===== src/rtl/shift_counter_pkg.sv =====
// Shared constants and the initial-state helper for the ring/Johnson shift counter.
package shift_counter_pkg;

  localparam int unsigned MAX_W = 32;

  localparam logic MODE_RING    = 1'b0;
  localparam logic MODE_JOHNSON = 1'b1;
  localparam logic DIR_UP       = 1'b0;
  localparam logic DIR_DOWN     = 1'b1;

  // Ring starts with only bit 0 set; Johnson starts empty.
  function automatic logic [MAX_W-1:0] init_state(input logic mode, input int unsigned width);
    logic [MAX_W-1:0] mask;
    mask = (width >= MAX_W) ? '1 : ((MAX_W'(1) << width) - MAX_W'(1));
    return (mode == MODE_JOHNSON) ? '0 : (MAX_W'(1) & mask);
  endfunction

endpackage


===== src/rtl/shift_counter_legal.sv =====
// Combinational legality check of a counter state for the given mode.
module shift_counter_legal
  import shift_counter_pkg::*;
#(
  parameter int WIDTH = 4
) (
  input  logic [WIDTH-1:0] i_val,
  input  logic             i_mode,
  output logic             o_legal
);

  logic [WIDTH-1:0] w_inv;
  logic             w_ring_ok;
  logic             w_fill_lo;
  logic             w_fill_hi;

  // A low-filled thermometer code is 2^k-1, so adding one clears every set bit.
  assign w_inv     = ~i_val;
  assign w_ring_ok = ($countones(i_val) == 1);
  assign w_fill_lo = ((i_val & (i_val + WIDTH'(1))) == '0);
  assign w_fill_hi = ((w_inv & (w_inv + WIDTH'(1))) == '0);

  assign o_legal = (i_mode == MODE_JOHNSON) ? (w_fill_lo | w_fill_hi) : w_ring_ok;

endmodule


===== src/rtl/shift_counter.sv =====
// WIDTH-bit ring / Johnson shift counter with direction, enable, checked load,
// wrap pulse and self-correction of illegal states.
module shift_counter
  import shift_counter_pkg::*;
#(
  parameter int WIDTH = 4
) (
  input  logic             clk,
  input  logic             clear,
  input  logic             en,
  input  logic             dir,
  input  logic             mode,
  input  logic             load,
  input  logic [WIDTH-1:0] load_val,
  output logic [WIDTH-1:0] q,
  output logic             wrap,
  output logic             fault
);

  logic [WIDTH-1:0] r_q;
  logic             r_mode_q;
  logic             r_wrap;
  logic             r_fault;

  logic [WIDTH-1:0] w_init_mode;
  logic [WIDTH-1:0] w_init_held;
  logic [WIDTH-1:0] w_step;
  logic             w_load_legal;
  logic             w_q_legal;

  assign w_init_mode = WIDTH'(init_state(mode, WIDTH));
  assign w_init_held = WIDTH'(init_state(r_mode_q, WIDTH));

  shift_counter_legal #(.WIDTH(WIDTH)) u_legal_load (
    .i_val   (load_val),
    .i_mode  (mode),
    .o_legal (w_load_legal)
  );

  shift_counter_legal #(.WIDTH(WIDTH)) u_legal_q (
    .i_val   (r_q),
    .i_mode  (r_mode_q),
    .o_legal (w_q_legal)
  );

  always_comb begin
    w_step = r_q;
    case ({r_mode_q, dir})
      {MODE_RING,    DIR_UP}:   w_step = {r_q[WIDTH-2:0], r_q[WIDTH-1]};
      {MODE_RING,    DIR_DOWN}: w_step = {r_q[0], r_q[WIDTH-1:1]};
      {MODE_JOHNSON, DIR_UP}:   w_step = {r_q[WIDTH-2:0], ~r_q[WIDTH-1]};
      {MODE_JOHNSON, DIR_DOWN}: w_step = {~r_q[0], r_q[WIDTH-1:1]};
      default:                  w_step = r_q;
    endcase
  end

  // Priority: clear, load, mode change, upset correction, step, hold.
  always_ff @(posedge clk) begin
    r_wrap  <= 1'b0;
    r_fault <= 1'b0;
    if (clear) begin
      r_q      <= w_init_mode;
      r_mode_q <= mode;
    end else if (load) begin
      r_mode_q <= mode;
      if (w_load_legal) begin
        r_q <= load_val;
      end else begin
        r_q     <= w_init_mode;
        r_fault <= 1'b1;
      end
    end else if (mode != r_mode_q) begin
      r_q      <= w_init_mode;
      r_mode_q <= mode;
    end else if (!w_q_legal) begin
      r_q     <= w_init_held;
      r_fault <= 1'b1;
    end else if (en) begin
      r_q    <= w_step;
      r_wrap <= (w_step == w_init_held);
    end
  end

  assign q     = r_q;
  assign wrap  = r_wrap;
  assign fault = r_fault;

endmodule


===== config.mk =====
export PLATFORM = asap7
export DESIGN_NAME = shift_counter
export DESIGN_NICKNAME = d
export VERILOG_FILES = /design/src/rtl/shift_counter_pkg.sv /design/src/rtl/shift_counter_legal.sv /design/src/rtl/shift_counter.sv
export SDC_FILE = /design/constraint.sdc
export NUM_CORES = 1
export LEC_CHECK = 0
export ABC_AREA = 1
export BUFFER_PORTS_ARGS = -buffer_cell BUFx2_ASAP7_75t_R
export CELL_PAD_IN_SITES_DETAIL_PLACEMENT = 0
export CELL_PAD_IN_SITES_GLOBAL_PLACEMENT = 1
export CORE_ASPECT_RATIO = 1.2
export CORE_MARGIN = 2
export CORE_UTILIZATION = 47
export CORNER = TC
export CTS_CLUSTER_SIZE = 12
export DETAILED_ROUTE_END_ITERATION = 12
export GPL_TIMING_DRIVEN = 0
export PLACE_DENSITY = 0.9
export SYNTH_ARGS = -nofsm -noshare
export SYNTH_HDL_FRONTEND = slang
export SYNTH_SLANG_ARGS = --single-unit

===== constraint.sdc =====
# times in ps, capacitances in fF
create_clock -name clk -period 548 [get_ports clk]
set_clock_uncertainty 15 [all_clocks]
set_input_delay 82.2 -clock clk [delete_from_list [all_inputs] [get_ports clk]]
set_output_delay 82.2 -clock clk [all_outputs]
set_load 1 [all_outputs]

Yosys cells after proc, flatten, opt, wreduce, memory -nomap -nowiden. Index checks and enable logic that the tools add are counted.

RAM bits: 0. Memory bits (read-only): 0. Bits in latches: 0. Register bits after elaboration: 7. Logic and storage cells: 59. Memories kept: 0.

Shifts and indexed selects: 0. Mux-type cells: 18. Bitwise gates (word level): 12. Reduce and logical (&&, ||, !) cells: 7. Equality and inequality tests: 8. $mul: 0. Order comparisons: 0. Divide/modulo/power cells: 0. $add $sub $neg: 10.

Operator list (count): 32-bit adder (2); 32-bit by 2-bit == test with 1-bit output, second input constant (2); 4-bit 2-to-1 mux (6); 4-bit by 1-bit adder with 4-bit output, second input constant (4); 4-bit AND (4); 4-bit zero test (4); 4-bit case mux with 4 select lines (1); 1-bit 2-to-1 mux (11); 1-bit by 1-bit adder with 2-bit output (4); 4-bit inverter (2); 5-bit by 4-bit != test with 1-bit output, second input constant (1); 5-bit OR reduction (1); 2-bit == test, second input constant (2); 4-bit by 1-bit == test with 1-bit output (1); 1-bit inverter (4); 3-bit nonzero test (1); 2-bit by 1-bit == test with 1-bit output, second input constant (1); 2-bit zero test (1); 1-bit bitwise OR (2); 1-bit != test (1).

Depth between registers and ports, before layout. Gate-level depths: netlist of run 1.

Depth in word-level cells: 10. Depth in mapped cells: 10. Mapped depth without buffers: 9.

Hierarchy. Synthesis of run 1 repeated with hierarchy kept, for this count alone.

Cells, all modules: 107. Area, all modules: 11.489 um^2.

By module, submodules not included: shift_counter (cells an instance 67, instances 1, seq. area each 2.041 um^2, area an instance 7.757 um^2); shift_counter_legal (cells an instance 20, instances 2, seq. area each 0.000 um^2, area an instance 1.866 um^2).

Worst setup path after synthesis of run 1. Ideal clock, no wire load.

Path type: input-to-reg. Start: input port load_val[1]. End: register r_q[1], in the netlist q[1]. Path slack: 274.0 ps. Buffers on the path: 1. Stages on the path: 9. Arrival time: 238.7 ps. Data required time: 512.7 ps. Path through: BUFx2 -> INVx1 -> NAND2x1 -> OAI21x1 -> NAND3x1 -> NAND3x1 -> NOR2x1 -> OAI21x1 -> NAND2x2.

Longest elaborated chain between the ends: 9.

Ends and longest elaborated chain: start: declaration (line shift_counter.sv:14) `input logic [WIDTH-1:0] load_val,`; parallel branches: the longest is 6 deep, another holds 32-bit adder; 4-bit 2-to-1 mux * (line shift_counter.sv:66) `if (w_load_legal) begin`; 4-bit 2-to-1 mux * (line shift_counter.sv:64) `end else if (load) begin`; 4-bit 2-to-1 mux * (line shift_counter.sv:61) `if (clear) begin`; end signal: assignment (line shift_counter.sv:62) `r_q <= w_init_mode;`; end signal: assignment (line shift_counter.sv:67) `r_q <= load_val;`; end signal: assignment (line shift_counter.sv:69) `r_q <= w_init_mode;`; end: declaration (line shift_counter.sv:20) `logic [WIDTH-1:0] r_q;`.

Mark *: on every way between the ends. A chain may end at the register's enable or synchronous reset.

Final worst setup path of run 1.
Start: register r_q[3], in the netlist q[3]. End: register r_q[3], in the netlist q[3].

Longest elaborated chain between the ends: 10.

Ends and longest elaborated chain: parallel branches: the longest is 5 deep, another holds 32-bit adder; 1-bit 2-to-1 mux * (line shift_counter_legal.sv:23) `assign o_legal = (i_mode == MODE_JOHNSON) ? (w_fill_lo | w_fill_hi) : w_ring_ok;`; 4-bit 2-to-1 mux (line shift_counter.sv:75) `end else if (!w_q_legal) begin`; 4-bit 2-to-1 mux (line shift_counter.sv:72) `end else if (mode != r_mode_q) begin`; 4-bit 2-to-1 mux (line shift_counter.sv:64); 4-bit 2-to-1 mux (line shift_counter.sv:61).

Marked as above.

==> results.toml, run 1 <==
[status]
status = "finished, final reports clean"

[clocking]
cts_sinks = 7
cts.reportedPaths.clkPinSlew_ps = 16
cts_setup_buffers = 0
cts_root_buf = "BUFx2"
insertion_delay_ps = 37
cts_tree = "built"
htree_levels = 1
cts_buffers = 3
cts_resized = 0
cts_max_path_buffers = 2
cts-hold-fix-buffers = 0

[synth]
synth.distinct_cells = 26
synthCells = 129
synth_nets = 139
synth_area_um2 = 14.3
avgSynthCellArea_um2 = 0.111
yosysSeqAreaShare_pct = 14.3
yosysWarnings = 1
ys_seq_elements = 7

[sta]
relSlewSlack_pct = 77.8
clock.fmax_mhz = 3740
finalSetupTns_ps = 0
tightest_slew_ps = 71.0
setup_viol = 0
hold_viol = 0
period_share_pct = 48.8
finalWorstSetupSlack_ps = 281
slew_viol_final = 0
rsz0062_at_grt = "no"
min_period_ps = 267

[floorplanning]
die_h_um = 10.0
num_rows = 21
die_area_um2 = 90.6
core_um2 = 28.2
ios = 16
start_util_pct = 50.6
die_w_um = 9.03

[pwr]
pwr-share-comb_pct = 50.7
switching_share_pct = 40.6
seqPwrFrac_pct = 28.0
irDropWorstVdd_mv = 1.73
p_clk_share_pct = 21.3
p_per_area_mw_per_mm2 = 3710
p_leak_nw = 13.2
p_total_w = 0.0000615
p_switching_w = 0.0000249
internal_power_w = 0.0000365

[placed_design]
post-place-cells = 182
placed_area_um2 = 16.3
gp_congestion = 0.510
port_buffers = 11
dp_hpwl_um = 215
place_ws_ps = 259

[detailed_routing]
routed-via-count = 950
drc = 0
drt_pass1_iterations = 2
drt_iter0_markers = 1
wl_um = 232
vias_per_cell = 5.11
wire_per_inst_um = 1.25
ant_nets = 0

[global_routing]
grt_most_used_layer = "M3"
grtUsageTotal_pct = 3.51
grt_pass1_wl_um = 410
use_m3_pct = 8.03
grt_pass1_vias = 1000
grt_max_degree = 10
use_m2_pct = 5.72
grt-ovfl-total = 0
grt_util_m4_pct = 0.829

[finish]
finalNetCount = 155
drive_above_1_share_pct = 33.3
area_growth_pct = 16.3
diodes = 0
design_area_um2 = 16.6
stdcell_count = 186

[critical_path]
arrival_ps = 279
critPathLaunchType = "flip-flop"
crit_path_end_kind = "flip-flop"
cpMostUsedCell = "NAND2x2"
cp_max_fo = 5
critPathSlowestCell = "DFFHQNx1"
cp.required_ps = 560
worstSetupPathType = "reg -> reg"
cp_cell_sequence = "AND2x4 -> INVx2 -> AOI21x1 -> NAND2x2 -> NAND2x2 -> NAND2x2 -> NOR2x2 -> NAND2x1 -> NAND2x2"
timing.critical_path.slowest_cell_delay_ps = 80

[flow_run]
cap_violations = 0

[min_path]
hp-class = "in -> reg"
-- cell usage after synthesis --
cell	instances	area [um2]
INVx1	19	0.831
NOR2x1	17	1.49
NAND2x1	16	1.40
OAI21x1	16	1.87
AOI21x1	10	1.17
DFFHQNx1	7	2.04
NAND2x2	6	0.875
BUFx2	5	0.365
AND2x2	3	0.262
INVx2	3	0.175
NAND3x1	3	0.481
NOR2x2	3	0.437
XOR2x2	3	0.481
AND4x1	2	0.204
AO21x1	2	0.175
BUFx6f	2	0.292
OAI22x1	2	0.292
XNOR2x2	2	0.321
AND2x4	1	0.146
BUFx12f	1	0.262
BUFx3	1	0.0875
INVx3	1	0.0729
INVx4	1	0.0875
OA21x2	1	0.102
XNOR2x1	1	0.175
XOR2x1	1	0.175
-- path summary, 6_finish.rpt --
check / startpoint / end / slack, ps / cells after the start
worst max-delay path: q[3] / q[3] / 281 / 9
worst min-delay path: clear / fault / 48 / 2
worst max register to register: q[3] / q[3] / 281 / 9
worst min register to register: q[2] / q[2] / 78 / 4
-- layer usage --
layer | vias to the layer above | wire length [um]
M1 | 420 | -
M2 | 489 | 73
M7 | - | 0
M6 | 0 | 0
M3 | 29 | 130
M4 | 12 | 11
M5 | 0 | 16
-- metrics by stage --
step / hold WS (ps) / util [%]
after CTS: 48.3 / 58.9
after global placement: 78.1 / 57.8
after detailed placement: 78.1 / 57.8
final: 48.1 / 58.9
after global routing: 46.5 / 58.9
after floorplan: 75.1 / -
-- worst max-delay path, delay by kind of cell (launching register included) --
family	cells	cell delay, ps
AOI/OAI and AO/OA	1	16
buffers and inverters	1	7
DFF	1	80
and+or+nand+nor	7	136
-- cells in the final DEF (no fill, tap or decap) --
master     n
BUFx12f    1
NAND2x2    6
BUFx3      1
NOR2x2     3
OAI22x1    2
AO21x1     2
INVx1     19
AND2x4     1
BUFx2     20
XNOR2x2    2
INVx3      1
DFFHQNx1   7
AOI21x1   10
AND4x1     2
NAND3x1    3
NAND2x1   16
XOR2x1     1
INVx4      1
XOR2x2     3
AND2x2     3
XNOR2x1    1
NOR2x1    17
INVx2      3
OA21x2     1
BUFx6f     2
OAI21x1   16
-- registers in the layout (all words and copies together) (netlist names) --
| register | flops |
|---|---|
| fault | 1 |
| q | 4 |
| r_mode_q | 1 |
| wrap | 1 |
-- area by class of cell --
class | count | area (um2)
buffer | 9 | 1.01
clock buffer | 4 | 0.292
fill | 180 | 11.6
inverter | 24 | 1.17
multi-input combinational | 89 | 10.0
sequential | 7 | 2.04
tap | 42 | 1.22
timing repair buffer | 11 | 0.802
-- logic make-up after synthesis --
logic type	synth area share, %
buffers and inverters	15.2
and+or+nand+nor	37.1
AOI/OAI and AO/OA	25.3
DFF	14.3
xor gates and xnor gates	8.08
-- power by group through the flow --
stage / clock network (W) / logic (W) / registers (W)
6_report: 0.0000131 / 0.0000312 / 0.0000172
5_1_grt: 0.0000140 / 0.0000328 / 0.0000172
4_1_cts: 0.0000133 / 0.0000315 / 0.0000172
3_5_place_dp: 0 / 0.0000315 / 0.0000177
3_3_place_gp: 0 / 0.0000311 / 0.0000177
2_1_floorplan: 0 / 0.0000272 / 0.0000176
(Power assumes the default switching activity.)
==> inputs of run 2 (changes only) <==
--- a/config.mk
+++ b/config.mk
@@ -11,12 +11,12 @@
 export CELL_PAD_IN_SITES_GLOBAL_PLACEMENT = 1
 export CORE_ASPECT_RATIO = 1.2
 export CORE_MARGIN = 2
-export CORE_UTILIZATION = 47
+export CORE_UTILIZATION = 39
 export CORNER = TC
 export CTS_CLUSTER_SIZE = 12
 export DETAILED_ROUTE_END_ITERATION = 12
 export GPL_TIMING_DRIVEN = 0
-export PLACE_DENSITY = 0.9
+export PLACE_DENSITY = 0.8
 export SYNTH_ARGS = -nofsm -noshare
 export SYNTH_HDL_FRONTEND = slang
 export SYNTH_SLANG_ARGS = --single-unit
==> constraint.sdc (replaced) <==
# times in ps, capacitances in fF
create_clock -name clk -period 210 [get_ports clk]
set_clock_uncertainty 15 [all_clocks]
set_input_delay 31.5 -clock clk [delete_from_list [all_inputs] [get_ports clk]]
set_output_delay 31.5 -clock clk [all_outputs]
set_load 1 [all_outputs]
==> run 2 against run 1 <==
Against the previous run:
- the flow now finishes with violations (negative setup slack)
- die area grew 12%
- register-to-register slack lost 330 ps
- flip-flop and latch count is the same
- maximum frequency grew 1.9%
- setup slack lost 330 ps
- non-clock buffer count grew 7
- final cell count grew 5.9%
- via count grew 4.7%
- critical path type unchanged
==> results.toml, run 2 (same netlist as run 1, synthesis figures left out) <==
[status]
status = "finished, violations left"
violations = "negative setup slack"

[pwr]
p_total_w = 0.000167
irDropWorstVdd_mv = 5.21
p_per_area_mw_per_mm2 = 9500
p_leak_nw = 14.7

[clocking]
cts_sinks = 7
cts_max_path_buffers = 2
cts_tree = "built"
htree_levels = 1
cts_buffers = 3
cts.reportedPaths.clkPinSlew_ps = 15
insertion_delay_ps = 37
cts_root_buf = "BUFx2"

[sta]
finalSetupTns_ps = -251
tightest_slew_ps = 49.9
setup_viol = 7
rsz0062_at_grt = "yes"
min_period_ps = 262
hold_viol = 0
finalWorstSetupSlack_ps = -52.5
period_share_pct = 125
slew_viol_final = 0
relSlewSlack_pct = 84.4
clock.fmax_mhz = 3810

[detailed_routing]
drt_iter0_markers = 3
drc = 0
vias_per_cell = 5.05
wire_per_inst_um = 1.22
drt_pass1_iterations = 2
ant_nets = 0
routed-via-count = 995
wl_um = 240

[critical_path]
critPathSlowestCell = "DFFHQNx1"
worstSetupPathType = "reg -> reg"
cp.required_ps = 221
critPathTopFamily = "simple AND/OR/NAND/NOR gates"
cpMostUsedCell = "NAND2x2"
timing.critical_path.slowest_cell_delay_ps = 53
cp_num_buf_inv = 2
critPathLaunchType = "flip-flop"
cp_max_fo = 9
crit_path_end_kind = "flip-flop"
cp_cell_sequence = "BUFx12 -> INVx4 -> NOR2x1 -> AOI21x1 -> OAI21x1 -> NAND2x2 -> NAND2x2 -> NOR2x2 -> NAND2x1 -> NAND2x2"
arrival_ps = 274

[floorplanning]
num_rows = 23
die_w_um = 9.52
ios = 16
core_um2 = 33.9
die_h_um = 10.6
start_util_pct = 42.1
die_area_um2 = 101

[finish]
area_growth_pct = 23.2
layout_common_cells = "20 x BUFx2, 18 x INVx1, 17 x NOR2x1"
diodes = 0
layout_commonest_cell = "BUFx2"
largest_register_ffs = 4
drive_above_1_share_pct = 39.7
stdcell_count = 197
finalNetCount = 162

[global_routing]
grt_max_degree = 10
grt_pass1_vias = 1041
grtUsageTotal_pct = 3.28
grt_pass1_wl_um = 437
grt-ovfl-total = 0

[min_path]
hp-class = "in -> reg"

[placed_design]
port_buffers = 11
gp_congestion = 0.502
dp_hpwl_um = 217
post-place-cells = 186
place_ws_ps = -55.6

[flow_run]
cap_violations = 0
-- run 2: metal layers --
layer  wire, um  up-vias  track usage [%]
M7            0        -                0
M6            0        0                0
M5           17        0             2.19
M4           10       14            0.691
M3          132       23             7.45
M2           80      524             5.45
M1            -      434                -
-- run 2: per-stage QoR --
step | hold WS (ps) | cell area (um2) | utilization (%)
global placement | 39.4 | 16.5 | 48.7
CTS | 9.61 | 17.5 | 51.6
global route | 9.95 | 17.6 | 51.9
detailed placement | 40.1 | 16.5 | 48.7
finish | 9.87 | 17.6 | 51.9
floorplan | 24.4 | 14.4 | -
-- run 2: path summary, 6_finish.rpt --
| check | startpoint | end | slack, ps | cells after the start |
|---|---|---|---|---|
| worst max-delay path | q[1] | q[3] | -52 | 10 |
| worst min-delay path | mode | r_mode_q | 10 | 2 |
| worst max register to register | q[1] | q[3] | -52 | 10 |
| worst min register to register | q[2] | q[2] | 72 | 4 |
-- run 2: report_power, final --
group / switching (W) / leakage [nW] / total [W] / internal, W
Combinational: 0.0000506 / 12.8 / 0.0000885 / 0.0000379
Sequential: 0.00000168 / 1.62 / 0.0000447 / 0.0000431
Clock: 0.0000145 / 0.273 / 0.0000337 / 0.0000192
-- run 2: area by class of cell --
class / instances / area [um2]
fill: 205 / 16.3
multi-input combinational: 89 / 10.2
sequential: 7 / 2.06
timing repair buffer: 18 / 1.47
tap: 46 / 1.34
inverter: 24 / 1.21
buffer: 9 / 0.977
clock buffer: 4 / 0.292
-- run 2: worst reg2reg max path, stage delays in order (launching register included) --
cell and delay, ps:
DFFHQNx1 53, BUFx12 33, INVx4 14, NOR2x1 13, AOI21x1 15, OAI21x1 19, NAND2x2 21, NAND2x2 14
NOR2x2 23, NAND2x1 18, NAND2x2 14
-- run 2: timing repair --
action | 4_1_cts | 5_1_grt
pin swaps | 3 | 1
resized for setup | 5 | 1
endpoints found under the hold margin | 1 | 0
hold buffers | 1 | 0
setup buffers | 5 | 1
setup endpoints to repair | 7 | 8
==> inputs of run 3 (changes only) <==
--- a/config.mk
+++ b/config.mk
@@ -17,6 +17,7 @@
 export DETAILED_ROUTE_END_ITERATION = 12
 export GPL_TIMING_DRIVEN = 0
 export PLACE_DENSITY = 0.8
+export REMOVE_ABC_BUFFERS = 1
 export SYNTH_ARGS = -nofsm -noshare
 export SYNTH_HDL_FRONTEND = slang
 export SYNTH_SLANG_ARGS = --single-unit
==> run 3 against run 2 <==
Against the previous run:
- the run still ends with negative setup slack unresolved
- power is 2.0% higher
- clock-buffer cell count stayed put
- combinational power barely moved
- clock power increased by 2%
- core utilization is 0.77 points higher
- final area increased by 1.5%
- register-to-register slack lost 3 ps
- setup slack worse by 3.2 ps
- die area is the same
- hold slack got worse by 1.8 ps
- via count grew 5.1%
==> results.toml, run 3 (same netlist as run 1, synthesis figures left out) <==
[status]
status = "finished, violations left"
violations = "negative setup slack"

[finish]
drive_above_1_share_pct = 41.9
finalNetCount = 166
num-fill-cells = 184
design_area_um2 = 17.8
area_growth_pct = 25.1
diodes = 0
multi_input_area_um2 = 10.0
layout_common_cells = "18 x INVx1, 18 x BUFx2, 17 x NOR2x1"
largest_register_ffs = 4
postLayoutCoreUtil_pct = 52.6
regArea_um2 = 2.11

[critical_path]
cp.required_ps = 222
crit_path_end_kind = "flip-flop"
cp_max_fo = 7
r2r.worst_path.cells = 8
arrival_ps = 277
cpMostUsedCell = "AOI21x1"
worstSetupPathType = "reg -> reg"
timing.critical_path.slowest_cell_delay_ps = 82
cp_cell_sequence = "AND2x4 -> INVx2 -> AOI21x1 -> NAND2x2 -> AOI21x1 -> AOI21x1 -> OAI21x1 -> NAND2x2"
critPathLaunchType = "flip-flop"
critPathSlowestCell = "DFFHQNx2"

[detailed_routing]
wire_per_inst_um = 1.30
drt_pass1_iterations = 1
drt_iter0_markers = 0
routed-via-count = 1046
drc = 0
ant_nets = 0
vias_per_cell = 5.20
wl_um = 262

[pwr]
irDropWorstVdd_mv = 4.68
p_per_area_mw_per_mm2 = 9550
p_leak_nw = 15.5

[floorplanning]
num_rows = 23
die_area_um2 = 101
die_w_um = 9.52
start_util_pct = 42.1
ios = 16
core_um2 = 33.9
die_h_um = 10.6

[placed_design]
gp_congestion = 0.489
place_ws_ps = -97.9
placed_area_um2 = 15.7
dp_hpwl_um = 216
port_buffers = 15

[min_path]
hp-class = "in -> reg"
hold_depth = 2

[global_routing]
grt_max_degree = 9
grt-ovfl-total = 0
grt_pass1_vias = 1047
grt_pass1_wl_um = 451
grtUsageTotal_pct = 3.44

[sta]
hold_viol = 0
finalWorstSetupSlack_ps = -55.6
min_period_ps = 266
finalSetupTns_ps = -313
setup_viol = 7
clock.fmax_mhz = 3760
hold-worst-slack_ps = 8.09
relSlewSlack_pct = 82.8
slew_viol_final = 0
period_share_pct = 126
rsz0062_at_grt = "yes"
tightest_slew_ps = 55.0

[clocking]
cts_max_path_buffers = 2
cts_root_buf = "BUFx2"
cts_buffers = 3
cts_sinks = 7
cts_tree = "built"
insertion_delay_ps = 37
cts.reportedPaths.clkPinSlew_ps = 16
htree_levels = 1

[flow_run]
cap_violations = 0
## run 3: report_power, final
group | switching [W] | internal, W | leakage (nW)
logic | 0.0000492 | 0.0000393 | 13.4
registers | 0.00000393 | 0.0000435 | 1.83
clock network | 0.0000151 | 0.0000192 | 0.273
total | 0.0000682 | 0.000102 | 15.5
## run 3: worst max-delay path: cells and delay by family (launching register included)
family | cells | cell delay (ps)
AO/OA/AOI/OAI | 4 | 79
AND/OR/NAND/NOR | 3 | 68
buffers and inverters | 1 | 8
flip-flops | 1 | 82
## run 3: repair_timing
item	CTS	global route
setup buffers	13	1
resized for setup	11	7
pin swaps	7	1
endpoints found under the hold margin	2	0
hold buffers	2	0
endpoints found under the setup margin	10	10
## run 3: final cells by class
class | count | share of cell area (%)
clock buffers | 4 | 1.64
multi-input cells | 89 | 56.3
inverters | 24 | 6.95
flip-flops and latches | 7 | 11.9
repair buffers | 31 | 15.7
well taps | 46 | 7.52
## run 3: layer usage
metal / vias up / global-route usage (%) / wire length (um)
M1: 441 / - / -
M2: 559 / 5.97 / 89
M3: 36 / 7.96 / 146
M4: 10 / 0.853 / 14
M5: 0 / 1.66 / 10
M6: 0 / 0 / 0
M7: - / 0 / 0
## run 3: worst paths after layout
kind / start / endpoint / slack [ps]
hold / removal: mode / r_mode_q / 8
hold reg to reg: q[1] / q[1] / 82
setup reg to reg: q[2] / q[2] / -56
setup / recovery: q[2] / q[2] / -56
## run 3: per-stage QoR
stage / total power [W] / std cells
after global placement: 0.000122 / 181
after CTS: 0.000169 / 200
after detailed placement: 0.000123 / 181
final: 0.000170 / 201
after global routing: 0.000177 / 201
after floorplan: 0.000108 / 120
